$ cat config.mk
export PLATFORM = ihp-sg13g2
export DESIGN_NAME = ext_mem_ctrl
export DESIGN_NICKNAME = d
export VERILOG_FILES = /design/src/rtl/ext_mem_ctrl.sv
export SDC_FILE = /design/constraint.sdc
export NUM_CORES = 1
export LEC_CHECK = 0
export BUFFER_PORTS_ARGS = -buffer_cell sg13g2_buf_2
export CAP_MARGIN = 20
export CORE_MARGIN = 30
export CORE_UTILIZATION = 57
export CTS_CLUSTER_DIAMETER = 60
export DETAILED_ROUTE_END_ITERATION = 10
export GPL_ROUTABILITY_DRIVEN = 0
export PLACE_DENSITY_LB_ADDON = 0.05
export RECOVER_POWER = 100
export SKIP_LAST_GASP = 1
export SLEW_MARGIN = 20
export SYNTH_ARGS = -nofsm -noshare
export SYNTH_HDL_FRONTEND = slang
export SYNTH_SLANG_ARGS = --single-unit
export TNS_END_PERCENT = 100
$ cat constraint.sdc
create_clock -name clock -period 2.55 [get_ports clock]
set_input_delay 0.255 -clock clock [delete_from_list [all_inputs] [get_ports clock]]
set_output_delay 0.255 -clock clock [all_outputs]
set_load 0.02 [all_outputs]
$ cat src/rtl/ext_mem_ctrl.sv
// MOVX external data-memory sequencer: drives multiplexed P0/P2, ALE, RD_n, WR_n with fixed phase timing.
// Optional EXT_MEM_WAIT_EN adds a wait_n input that stretches the last strobe cycle.
module ext_mem_ctrl #(
  parameter int unsigned ALE_CYCLES    = 1,
  parameter int unsigned STROBE_CYCLES = 3
) (
  input  logic        clock,
  input  logic        reset,
  input  logic        req,
  input  logic        req_we,
  input  logic        req_short,
  input  logic [15:0] req_addr,
  input  logic [7:0]  req_wdata,
  input  logic [7:0]  p2_sfr,
  input  logic [7:0]  p0_in,
`ifdef EXT_MEM_WAIT_EN
  input  logic        wait_n,
`endif
  output logic        busy,
  output logic        done,
  output logic [7:0]  rdata,
  output logic [7:0]  p2_out,
  output logic [7:0]  p0_out,
  output logic        p0_oe,
  output logic        ale,
  output logic        rd_n,
  output logic        wr_n
);

  // state  | meaning
  // IDLE   | P2 follows the SFR latch, waiting for req
  // ADDR   | ALE high, address on P0/P2
  // LATCH  | ALE low, address held for latch hold time
  // STROBE | RD_n or WR_n low
  // HOLD   | strobes released, done pulse, write data still driven
  typedef enum logic [2:0] {IDLE, ADDR, LATCH, STROBE, HOLD} state_t;

  localparam logic [3:0] ALE_TC = 4'(ALE_CYCLES - 1);
  localparam logic [3:0] STB_TC = 4'(STROBE_CYCLES - 1);

  state_t      state, state_nxt;
  logic [3:0]  cnt, cnt_nxt;
  logic        we_q, short_q;
  logic [15:0] addr_q;
  logic [7:0]  wdata_q, p2_q;
  logic        accept, rd_cap;
  logic        wait_ok;

`ifdef EXT_MEM_WAIT_EN
  assign wait_ok = wait_n;
`else
  assign wait_ok = 1'b1;
`endif

  always_ff @(posedge clock) begin
    if (reset) begin
      state   <= IDLE;
      cnt     <= '0;
      rdata   <= '0;
      we_q    <= 1'b0;
      short_q <= 1'b0;
      addr_q  <= '0;
      wdata_q <= '0;
      p2_q    <= '0;
    end else begin
      state <= state_nxt;
      cnt   <= cnt_nxt;
      if (accept) begin
        we_q    <= req_we;
        short_q <= req_short;
        addr_q  <= req_addr;
        wdata_q <= req_wdata;
        p2_q    <= p2_sfr;
      end
      if (rd_cap) rdata <= p0_in;
    end
  end

  always_comb begin
    state_nxt = state;
    cnt_nxt   = cnt;
    accept    = 1'b0;
    rd_cap    = 1'b0;
    busy      = 1'b1;
    done      = 1'b0;
    ale       = 1'b0;
    rd_n      = 1'b1;
    wr_n      = 1'b1;
    p0_oe     = 1'b0;
    p0_out    = '0;
    // SFR value frozen at acceptance so P2 stays stable for the whole access
    p2_out    = short_q ? p2_q : addr_q[15:8];
    case (state)
      IDLE: begin
        busy   = 1'b0;
        p2_out = p2_sfr;
        if (req) begin
          accept    = 1'b1;
          state_nxt = ADDR;
          cnt_nxt   = ALE_TC;
        end
      end
      ADDR: begin
        ale    = 1'b1;
        p0_oe  = 1'b1;
        p0_out = addr_q[7:0];
        if (cnt == 4'd0) state_nxt = LATCH;
        else             cnt_nxt   = cnt - 4'd1;
      end
      LATCH: begin
        p0_oe     = 1'b1;
        p0_out    = addr_q[7:0];
        state_nxt = STROBE;
        cnt_nxt   = STB_TC;
      end
      STROBE: begin
        if (we_q) begin
          wr_n   = 1'b0;
          p0_oe  = 1'b1;
          p0_out = wdata_q;
        end else begin
          rd_n = 1'b0;
        end
        if (cnt == 4'd0) begin
          if (wait_ok) begin
            state_nxt = HOLD;
            rd_cap    = ~we_q;
          end
        end else begin
          cnt_nxt = cnt - 4'd1;
        end
      end
      HOLD: begin
        done = 1'b1;
        if (we_q) begin
          p0_oe  = 1'b1;
          p0_out = wdata_q;
        end
        state_nxt = IDLE;
      end
      default: state_nxt = IDLE;
    endcase
  end

endmodule
==> results of run 1 <==
==> power breakdown <==
part,internal [mW],switching (mW)
combinational,0.157,0.268
clock,0.138,0.171
sequential,1.15,0.0409
==> stage by stage <==
stage	setup WS (ns)	hold slack [ns]	cell area, µm²	util
after floorplan	1.445	0.2745	4919	-
after global placement	1.191	0.2854	5521	0.7113
after detailed placement	1.189	0.2904	5521	0.7113
after CTS	0.9566	0.1793	5690	0.7331
after global routing	0.6854	0.1762	5614	0.7232
final	0.8698	0.1934	5614	0.7232
==> routing by layer <==
layer / vias to the layer above / global-route usage
Metal1: 1228 / -
Metal2: 967 / 0.1571
Metal3: 29 / 0.08687
Metal4: 0 / 0
Metal5: - / 0
==> synthesized netlist by cell type (all sizes together) <==
master	count
nand3b	1
xor2	2
or2	1
a21o	8
nand2	90
a21oi	56
nor2b	8
inv	4
nor4	1
and3	1
or3	1
tiehi	1
o21ai	12
nand2b	11
xnor2	1
buf	20
dfrbpq	49
or4	1
nor2	4
and2	10
nor3	8
==> area by class of cell <==
type                            count  area, µm²  area share
Sequential cell                    49       2400      0.4276
Timing Repair Buffer              101      814.7      0.1451
Tie cell                           49      355.6     0.06335
Clock buffer                        9      130.6     0.02327
Inverter                            4      21.77    0.003878
Multi-Input combinational cell    216       1852      0.3300
Clock inverter                      7      38.10    0.006787
==> path summary, 6_finish.rpt <==
path | start | end | slack, ns
worst max-delay path | state[1] | p2_out[1] | 0.87
worst min-delay path | p0_in[6] | rdata[6] | 0.19
worst max register to register | state[1] | wdata_q[4] | 1.06
worst min register to register | addr_q[8] | addr_q[8] | 0.30
==> state kept, by name, summed over array words and instances (netlist names) <==
signal and flops:
short_q 1, state 3, we_q 1, rdata 8, addr_q 16, wdata_q 8
p2_q 8, cnt 4
==> cell families after synthesis <==
group,count (synthesis)
simple gates,137
xor+xnor,3
compound gates,76
buf+inv,24
other cells,1
flops,49
==> worst min-delay path, cell delays in order <==
cell,delay [ns]
buf_2,0.06
nand2_1,0.03
a21oi_1,0.05
==> cell usage in the layout, fill, tap and decap left out, types with 2 or more instances in the layout <==
| cell | synthesis | routed |
|---|---|---|
| nor3_1 | 6 | 8 |
| a21oi_1 | 55 | 56 |
| o21ai_1 | 12 | 12 |
| buf_2 | 4 | 45 |
| a21o_1 | 8 | 8 |
| and2_1 | 10 | 10 |
| inv_1 | 4 | 11 |
| nand2_1 | 89 | 90 |
| nor2_1 | 4 | 4 |
| nand2b_1 | 11 | 11 |
| dfrbpq_1 | 49 | 49 |
| nor2b_1 | 8 | 8 |
| buf_1 | 8 | 56 |
| xor2_1 | 2 | 2 |
| buf_4 | 2 | 9 |
| tiehi | 1 | 49 |
==> flow_metrics.py, run 1 <==
metrics = {
    "run_status": {
        "outcome": "finished clean",
    },
    "synthesis": {
        "yosys-top-cells-area": "dfrbpq_1 (53%), nand2_1 (14%), a21oi_1 (11%), buf_8 (3.1%), o21ai_1 (2.4%)",
        "synth_compound_area_frac": 0.1584,
        "synth_top_area_frac": 0.5252,
        "postSynthCellCount": 290,
        "synthesis.area_um2": 4570,
        "ys_seq_area_frac": 0.5252,
        "synth-xor-area-share": 0.009528,
        "ys_warn_count": 1,
        "syn_avg_cell_area_um2": 15.76,
        "yosys.area.top_type": "dfrbpq_1",
        "netlist-cell-type-count": 27,
        "synth_comb_area_leader": "simple AND/OR/NAND/NOR gates",
        "synth-simple-area-share": 0.2426,
        "synth_mux_area_frac": 0,
        "synth_seq_cells": 49,
    },
    "timing": {
        "drv_fanout": 0,
        "setup_viol": 0,
        "fin_skew_ns": 0.004811,
        "drv_slew": 0,
        "slew_headroom": 0.8782,
        "fin_crit_ns": 1.680,
        "setup_tns_ns": 0,
        "fmaxAchievable_ghz": 0.5952,
        "max_slew.worst_pin.slew_ns": 0.3055,
        "hold_viol_final": 0,
        "grt_setup_unrepaired": "false",
        "finalCritPeriodShare": 0.6589,
    },
    "die": {
        "die_h_um": 149.5,
        "dieArea_um2": 22360,
        "io_pins": 75,
        "n_tap_cell": 0,
        "row_count": 23,
        "die_width_um": 149.5,
        "initial_core_util": 0.5888,
        "coreArea_um2": 7762,
    },
    "power_and_ir_drop": {
        "total_leakage_power_nw": 154.1,
        "peakVddDrop_v": 0.001938,
        "p_total_mw": 1.928,
        "p_per_area_nw_per_um2": 343.5,
    },
    "critical_path": {
        "crit_top_cell": "buf_1",
        "end_kind": "output pin",
        "crit_arrival_ns": 1.43,
        "path_buf_inv": 3,
        "cp.required_ns": 2.30,
        "crit_fanout": 8,
        "cp-start-kind": "flip-flop",
        "max_stage_delay_ns": 0.26,
        "critical_path.slowest_cell": "nor3_1",
        "crit_family": "buffers and inverters",
        "critical_path_depth": 6,
        "ff2ff_path_depth": 7,
        "cp_cell_sequence": "nor3_1 -> buf_1 -> buf_1 -> nand2_1 -> o21ai_1 -> buf_1",
        "critPathKind": "reg -> out",
    },
    "finish": {
        "fin_cells": 435,
        "diodes": 0,
        "syn_to_final_growth_pct": 22.83,
        "final_nets": 475,
        "fill_cells": 401,
        "drive_above_1_share": 0.1241,
    },
    "global_routing": {
        "gr-usage-all-layers": 0.05900,
        "grt_pass1_wl_um": 14490,
        "overflow": 0,
        "antenna_found_initial": 0,
        "grt_max_degree": 9,
        "grt_pass1_vias": 2276,
    },
    "placed_design": {
        "dp.cells": 419,
        "portBuffers": 74,
        "dp_hpwl_um": 8129,
    },
    "detailed_routing": {
        "vias_per_cell": 5.113,
        "vias": 2224,
        "drtAntennaViolNets": 0,
        "wirelength_um": 9678,
        "wl_per_cell_um": 22.25,
        "first_pass_iters": 4,
        "highest_layer": "Metal4",
        "wl_metal2_um": 5459,
        "drt_iter0_drc": 109,
        "drc_errors": 0,
        "metal4_length_um": 165,
        "route.metal3.wl_um": 4052,
    },
    "clock_tree": {
        "cts_sinks": 49,
        "cts_setup_buffers": 0,
        "root_buffer": "buf_4",
        "cts_tree": "done",
        "clkTransAtPathRegs_ns": 0.05,
        "cts_resized": 0,
        "postCtsHoldBufs": 0,
        "cts_max_path_buffers": 2,
        "cts_inserted_buffers": 9,
        "clock_latency_ns": 0.22,
        "cts_max_level": 3,
    },
    "min_path": {
        "hold-path-cell-count": 3,
        "hp-class": "in -> reg",
    },
    "flow_run": {
        "max_cap_violations": 0,
    },
}
Note: power is estimated with default switching activity, not from simulation.
==> run 2: changes to the inputs <==
Settings changed: CORE_UTILIZATION 57 to 53.
Clock period 2.55 ns to 1.6 ns, I/O delays scaled along.
==> run 2 against run 1 <==
Clock power grew 60%. First-iteration DRC count grew 0.92%. Clock skew shrank 0.0018 ns. Die area grew 4.5%. Non-clock buffer count grew 2. Setup slack lost 0.76 ns. Sequential cell count is the same. Utilization shrank 4.7 points. Register-to-register slack lost 0.75 ns. Sequential share of layout area shrank 0.30 points.
==> flow_metrics.py, run 2 (same netlist as run 1, synthesis figures left out) <==
metrics = {
    "clock_tree": {
        "root_buffer": "buf_4",
        "postCtsHoldBufs": 0,
        "clkTransAtPathRegs_ns": 0.05,
        "cts_inserted_buffers": 9,
        "cts_max_level": 3,
        "cts_setup_buffers": 0,
        "cts_sinks": 49,
        "clock_latency_ns": 0.23,
        "cts_max_path_buffers": 2,
        "cts_tree": "done",
        "cts_resized": 0,
    },
    "finish": {
        "syn_to_final_growth_pct": 23.70,
        "final_nets": 477,
        "drive_above_1_share": 0.1373,
        "largest_register": "addr_q",
        "layout_commonest_cell": "nand2_1",
        "diodes": 0,
        "layout_common_cells": "nand2_1 (90), a21oi_1 (55), buf_1 (55)",
        "largest_reg_flops": 16,
    },
    "critical_path": {
        "path_buf_inv": 2,
        "cp-start-kind": "flip-flop",
        "ff2ff_setup_slack_ns": 0.31,
        "critical_path.slowest_cell": "dfrbpq_1",
        "cp.required_ns": 1.44,
        "crit_arrival_ns": 1.33,
        "crit_top_cell": "buf_1",
        "max_stage_delay_ns": 0.28,
        "critPathKind": "reg -> out",
        "cp_cell_sequence": "nand3b_1 -> a21oi_2 -> buf_1 -> a21o_1 -> buf_1",
        "end_kind": "output pin",
        "crit_fanout": 8,
        "crit_family": "buffers and inverters",
    },
    "detailed_routing": {
        "first_pass_iters": 4,
        "wl_metal2_um": 5539,
        "vias_per_cell": 4.995,
        "metal4_length_um": 102,
        "wirelength_um": 9504,
        "route.metal3.wl_um": 3863,
        "wl_per_cell_um": 21.75,
        "vias": 2183,
        "drtAntennaViolNets": 0,
        "drc_errors": 0,
        "drt_iter0_drc": 110,
    },
    "power_and_ir_drop": {
        "pwr-share-clk": 0.161,
        "total_leakage_power_nw": 185.3,
        "p_int_mw": 2.312,
        "seqPwrFrac": 0.618,
        "p_per_area_nw_per_um2": 544.3,
        "combPwrFrac": 0.221,
        "switching_share": 0.2487,
        "peakVddDrop_v": 0.008792,
        "power_switching_mw": 0.7653,
    },
    "timing": {
        "timing.hold.ws_ns": 0.08470,
        "drv_fanout": 0,
        "drv_slew": 0,
        "setup_tns_ns": 0,
        "grt_setup_unrepaired": "false",
        "fin_crit_ns": 1.486,
        "slew_headroom": 0.8973,
        "finalCritPeriodShare": 0.9287,
        "hold_viol_final": 0,
        "fmaxAchievable_ghz": 0.6730,
        "setup_viol": 0,
        "fin_skew_ns": 0.003031,
        "max_slew.worst_pin.slew_ns": 0.2574,
    },
    "placed_design": {
        "portBuffers": 74,
        "dp_hpwl_um": 7841,
    },
    "global_routing": {
        "antenna_found_initial": 0,
        "grt_pass1_wl_um": 14310,
        "grt_pass1_vias": 2216,
        "grt_max_degree": 9,
        "gr-usage-all-layers": 0.05520,
        "overflow": 0,
    },
    "die": {
        "die_h_um": 152.9,
        "n_tap_cell": 0,
        "dieArea_um2": 23370,
        "die_width_um": 152.9,
        "initial_core_util": 0.5467,
        "io_pins": 75,
        "row_count": 24,
        "coreArea_um2": 8361,
    },
    "flow_run": {
        "max_cap_violations": 0,
    },
    "run_status": {
        "outcome": "finished clean",
    },
    "min_path": {
        "hp-class": "in -> reg",
    },
}
[run 2: cell type report]
class / instances / area [µm²]
Fill cell: 465 / 2707
Inverter: 4 / 21.77
Clock buffer: 9 / 130.6
Clock inverter: 7 / 38.10
Tie cell: 49 / 355.6
Timing Repair Buffer: 103 / 834.6
Multi-Input combinational cell: 216 / 1872
Sequential cell: 49 / 2400
[run 2: through the flow]
step                total power [mW]  cell area, µm²  std cells    util  setup WS, ns
floorplan                      2.439            4919        338       -        0.5765
global placement               2.630            5536        421  0.6621        0.3793
detailed placement             2.645            5536        421  0.6621        0.3118
CTS                            3.137            5704        437  0.6823        0.1083
global route                   3.227            5654        437  0.6762       0.01358
finish                         3.078            5654        437  0.6762        0.1141
[run 2: power groups by stage]
stage	combinational (mW)	clock (mW)	sequential, mW
3_3_place_gp	0.710	0	1.92
2_1_floorplan	0.537	0	1.90
6_report	0.679	0.496	1.90
5_1_grt	0.765	0.553	1.91
3_5_place_dp	0.719	0	1.93
4_1_cts	0.723	0.513	1.90
[run 2: final timing paths]
check             start          to  depth (start not counted)
max            state[1]   p0_out[5]                          5
min               reset      cnt[0]                          2
max reg2reg    state[1]    rdata[0]                          5
min reg2reg  addr_q[11]  addr_q[11]                          2
[run 2: metal layers]
| metal | up-vias | part of all wire | global-route usage |
|---|---|---|---|
| Metal5 | - | 0 | 0 |
| Metal1 | 1227 | - | - |
| Metal4 | 0 | 0.011 | 0 |
| Metal3 | 23 | 0.41 | 0.08066 |
| Metal2 | 933 | 0.58 | 0.1478 |
==> run 3: changes to the inputs <==
Settings changed: SETUP_SLACK_MARGIN set to 0.2.
==> run 3 against run 2 <==
Combinational power is 5.3% higher. Critical path depth rose by 1. Fmax grew 8.0%. First-iteration DRC count increased by 9.1%. Total power up 1.1%. Global-route usage about the same. Sequential share of layout area fell by 0.21 points. Critical endpoint is now p2_out[7]. Via count up 0.69%. Largest cell class unchanged.
==> flow_metrics.py, run 3 (same netlist as run 1, synthesis figures left out) <==
metrics = {
    "run_status": {
        "outcome": "finished clean",
    },
    "finish": {
        "layout_commonest_cell": "nand2_1",
        "diodes": 0,
        "largest_register": "addr_q",
        "fill_cells": 466,
        "drive_above_1_share": 0.1364,
        "largest_reg_flops": 16,
        "final_nets": 480,
        "fin_area_um2": 5686,
        "layout_common_cells": "nand2_1 (90), buf_1 (59), a21oi_1 (55)",
        "syn_to_final_growth_pct": 24.41,
    },
    "timing": {
        "fin_crit_ns": 1.376,
        "setup_tns_ns": 0,
        "hold_viol_final": 0,
        "drv_fanout": 0,
        "fmaxAchievable_ghz": 0.7267,
        "drv_slew": 0,
        "max_slew.worst_pin.slew_ns": 0.2599,
        "setup_viol": 0,
        "grt_setup_unrepaired": "false",
        "fin_skew_ns": 0.003425,
        "finalWorstSetupSlack_ns": 0.2239,
        "slew_headroom": 0.8963,
        "finalCritPeriodShare": 0.8601,
    },
    "die": {
        "initial_core_util": 0.5467,
        "dieArea_um2": 23370,
        "die_h_um": 152.9,
        "io_pins": 75,
        "coreArea_um2": 8361,
        "die_width_um": 152.9,
        "n_tap_cell": 0,
        "row_count": 24,
    },
    "critical_path": {
        "end_kind": "output pin",
        "ff2ff_path_depth": 8,
        "cp-start-kind": "flip-flop",
        "crit_fanout": 8,
        "rr_startpoint": "state[2]",
        "cp.required_ns": 1.44,
        "crit_arrival_ns": 1.22,
        "critPathKind": "reg -> out",
        "rr_endpoint": "wdata_q[3]",
        "ff2ff_setup_slack_ns": 0.30,
    },
    "clock_tree": {
        "clock_latency_ns": 0.23,
        "cts_max_level": 3,
        "cts_inserted_buffers": 9,
        "cts_tree": "done",
        "cts_max_path_buffers": 2,
        "cts_sinks": 49,
        "postCtsHoldBufs": 0,
        "clkTransAtPathRegs_ns": 0.05,
        "root_buffer": "buf_4",
    },
    "global_routing": {
        "grt_max_degree": 9,
        "grt_pass1_vias": 2219,
        "grt_pass1_wl_um": 14370,
        "overflow": 0,
        "gr-usage-all-layers": 0.05541,
        "antenna_found_initial": 0,
    },
    "detailed_routing": {
        "drc_errors": 0,
        "wl_per_cell_um": 21.80,
        "wirelength_um": 9590,
        "vias_per_cell": 4.995,
        "drt_iter0_drc": 120,
        "wl_metal2_um": 5538,
        "first_pass_iters": 4,
        "drtAntennaViolNets": 0,
        "route.metal3.wl_um": 3951,
        "vias": 2198,
        "metal4_length_um": 100,
    },
    "power_and_ir_drop": {
        "peakVddDrop_v": 0.008476,
        "total_leakage_power_nw": 183.3,
        "p_per_area_nw_per_um2": 547.3,
    },
    "min_path": {
        "hold-path-cell-count": 2,
        "hp-class": "in -> reg",
        "holdPathEnd": "cnt[0]",
        "hold_start": "reset",
    },
    "placed_design": {
        "portBuffers": 74,
        "pre_cts_ws_ns": 0.3118,
        "placed_area_um2": 5536,
        "dp_hpwl_um": 7841,
    },
    "flow_run": {
        "max_cap_violations": 0,
    },
}
==> run 3: cell types whose count changed in the layout (fill, tap and decap cells not counted) <==
cell      change
nor2_2        +1
nor3_1        +1
nor2_1        -1
buf_1         +4
dfrbpq_2      +1
buf_2         -2
buf_8         +1
nor3_2        -1
dfrbpq_1      -1
==> run 3: how the worst max path moves through the flow <==
| stage | start | end | slack, ns | cells past startpoint |
|---|---|---|---|---|
| final | state[2] | p2_out[7] | 0.22 | 6 |
| after global routing | state[2] | p2_out[2] | 0.12 | 6 |
| after detailed placement | state[1] | rdata[0] | 0.31 | 5 |
| after global placement | state[1] | rdata[2] | 0.38 | 5 |
| after floorplan | state[0] | rdata[3] | 0.58 | 6 |
| after CTS | state[1] | p0_out[2] | 0.20 | 5 |
==> run 3: area by class of cell <==
type                       instances  area (µm²)  area share
timing repair buffer             106       869.1      0.1528
clock buffer                       9       130.6     0.02297
sequential                        49        2402      0.4225
multi-input combinational        216        1869      0.3287
inverter                           4       21.77    0.003829
clock inverter                     7       38.10    0.006701
tie                               49       355.6     0.06254
==> run 3: report_power, final <==
group	internal, mW	total (mW)	switching, mW
Clock	0.221	0.495	0.275
Combinational	0.278	0.715	0.437
Sequential	1.84	1.90	0.0619
Total	2.34	3.11	0.773
==> run 3: routing by layer <==
| metal | vias up | global-route usage | share of wire |
|---|---|---|---|
| Metal2 | 941 | 0.1487 | 0.58 |
| Metal1 | 1234 | - | - |
| Metal4 | 0 | 0 | 0.010 |
| Metal5 | - | 0 | 0 |
| Metal3 | 23 | 0.08066 | 0.41 |
==> run 3: critical path, cell delays in order (launching register included) <==
cell and delay [ns]:
dfrbpq_1 0.23, nor3_1 0.19, buf_8 0.13, buf_1 0.15, nand2_1 0.08, o21ai_1 0.05, buf_1 0.15
==> run 3: metrics by stage <==
| stage | power, mW | hold slack, ns | util | std cells |
|---|---|---|---|---|
| finish | 3.112 | 0.08365 | 0.6801 | 440 |
| global route | 3.262 | 0.06881 | 0.6801 | 440 |
| CTS | 3.141 | 0.07612 | 0.6836 | 438 |
| detailed placement | 2.645 | 0.2856 | 0.6621 | 421 |
| global placement | 2.630 | 0.2836 | 0.6621 | 421 |
| floorplan | 2.439 | 0.2658 | - | 338 |
==> run 3: what timing repair did <==
| action | 4_1_cts | 5_1_grt |
|---|---|---|
| resized for setup | 1 | 3 |
| setup buffers | 1 | 2 |
| pin swaps | 1 | 1 |
| endpoints found under the setup margin | 8 | 19 |
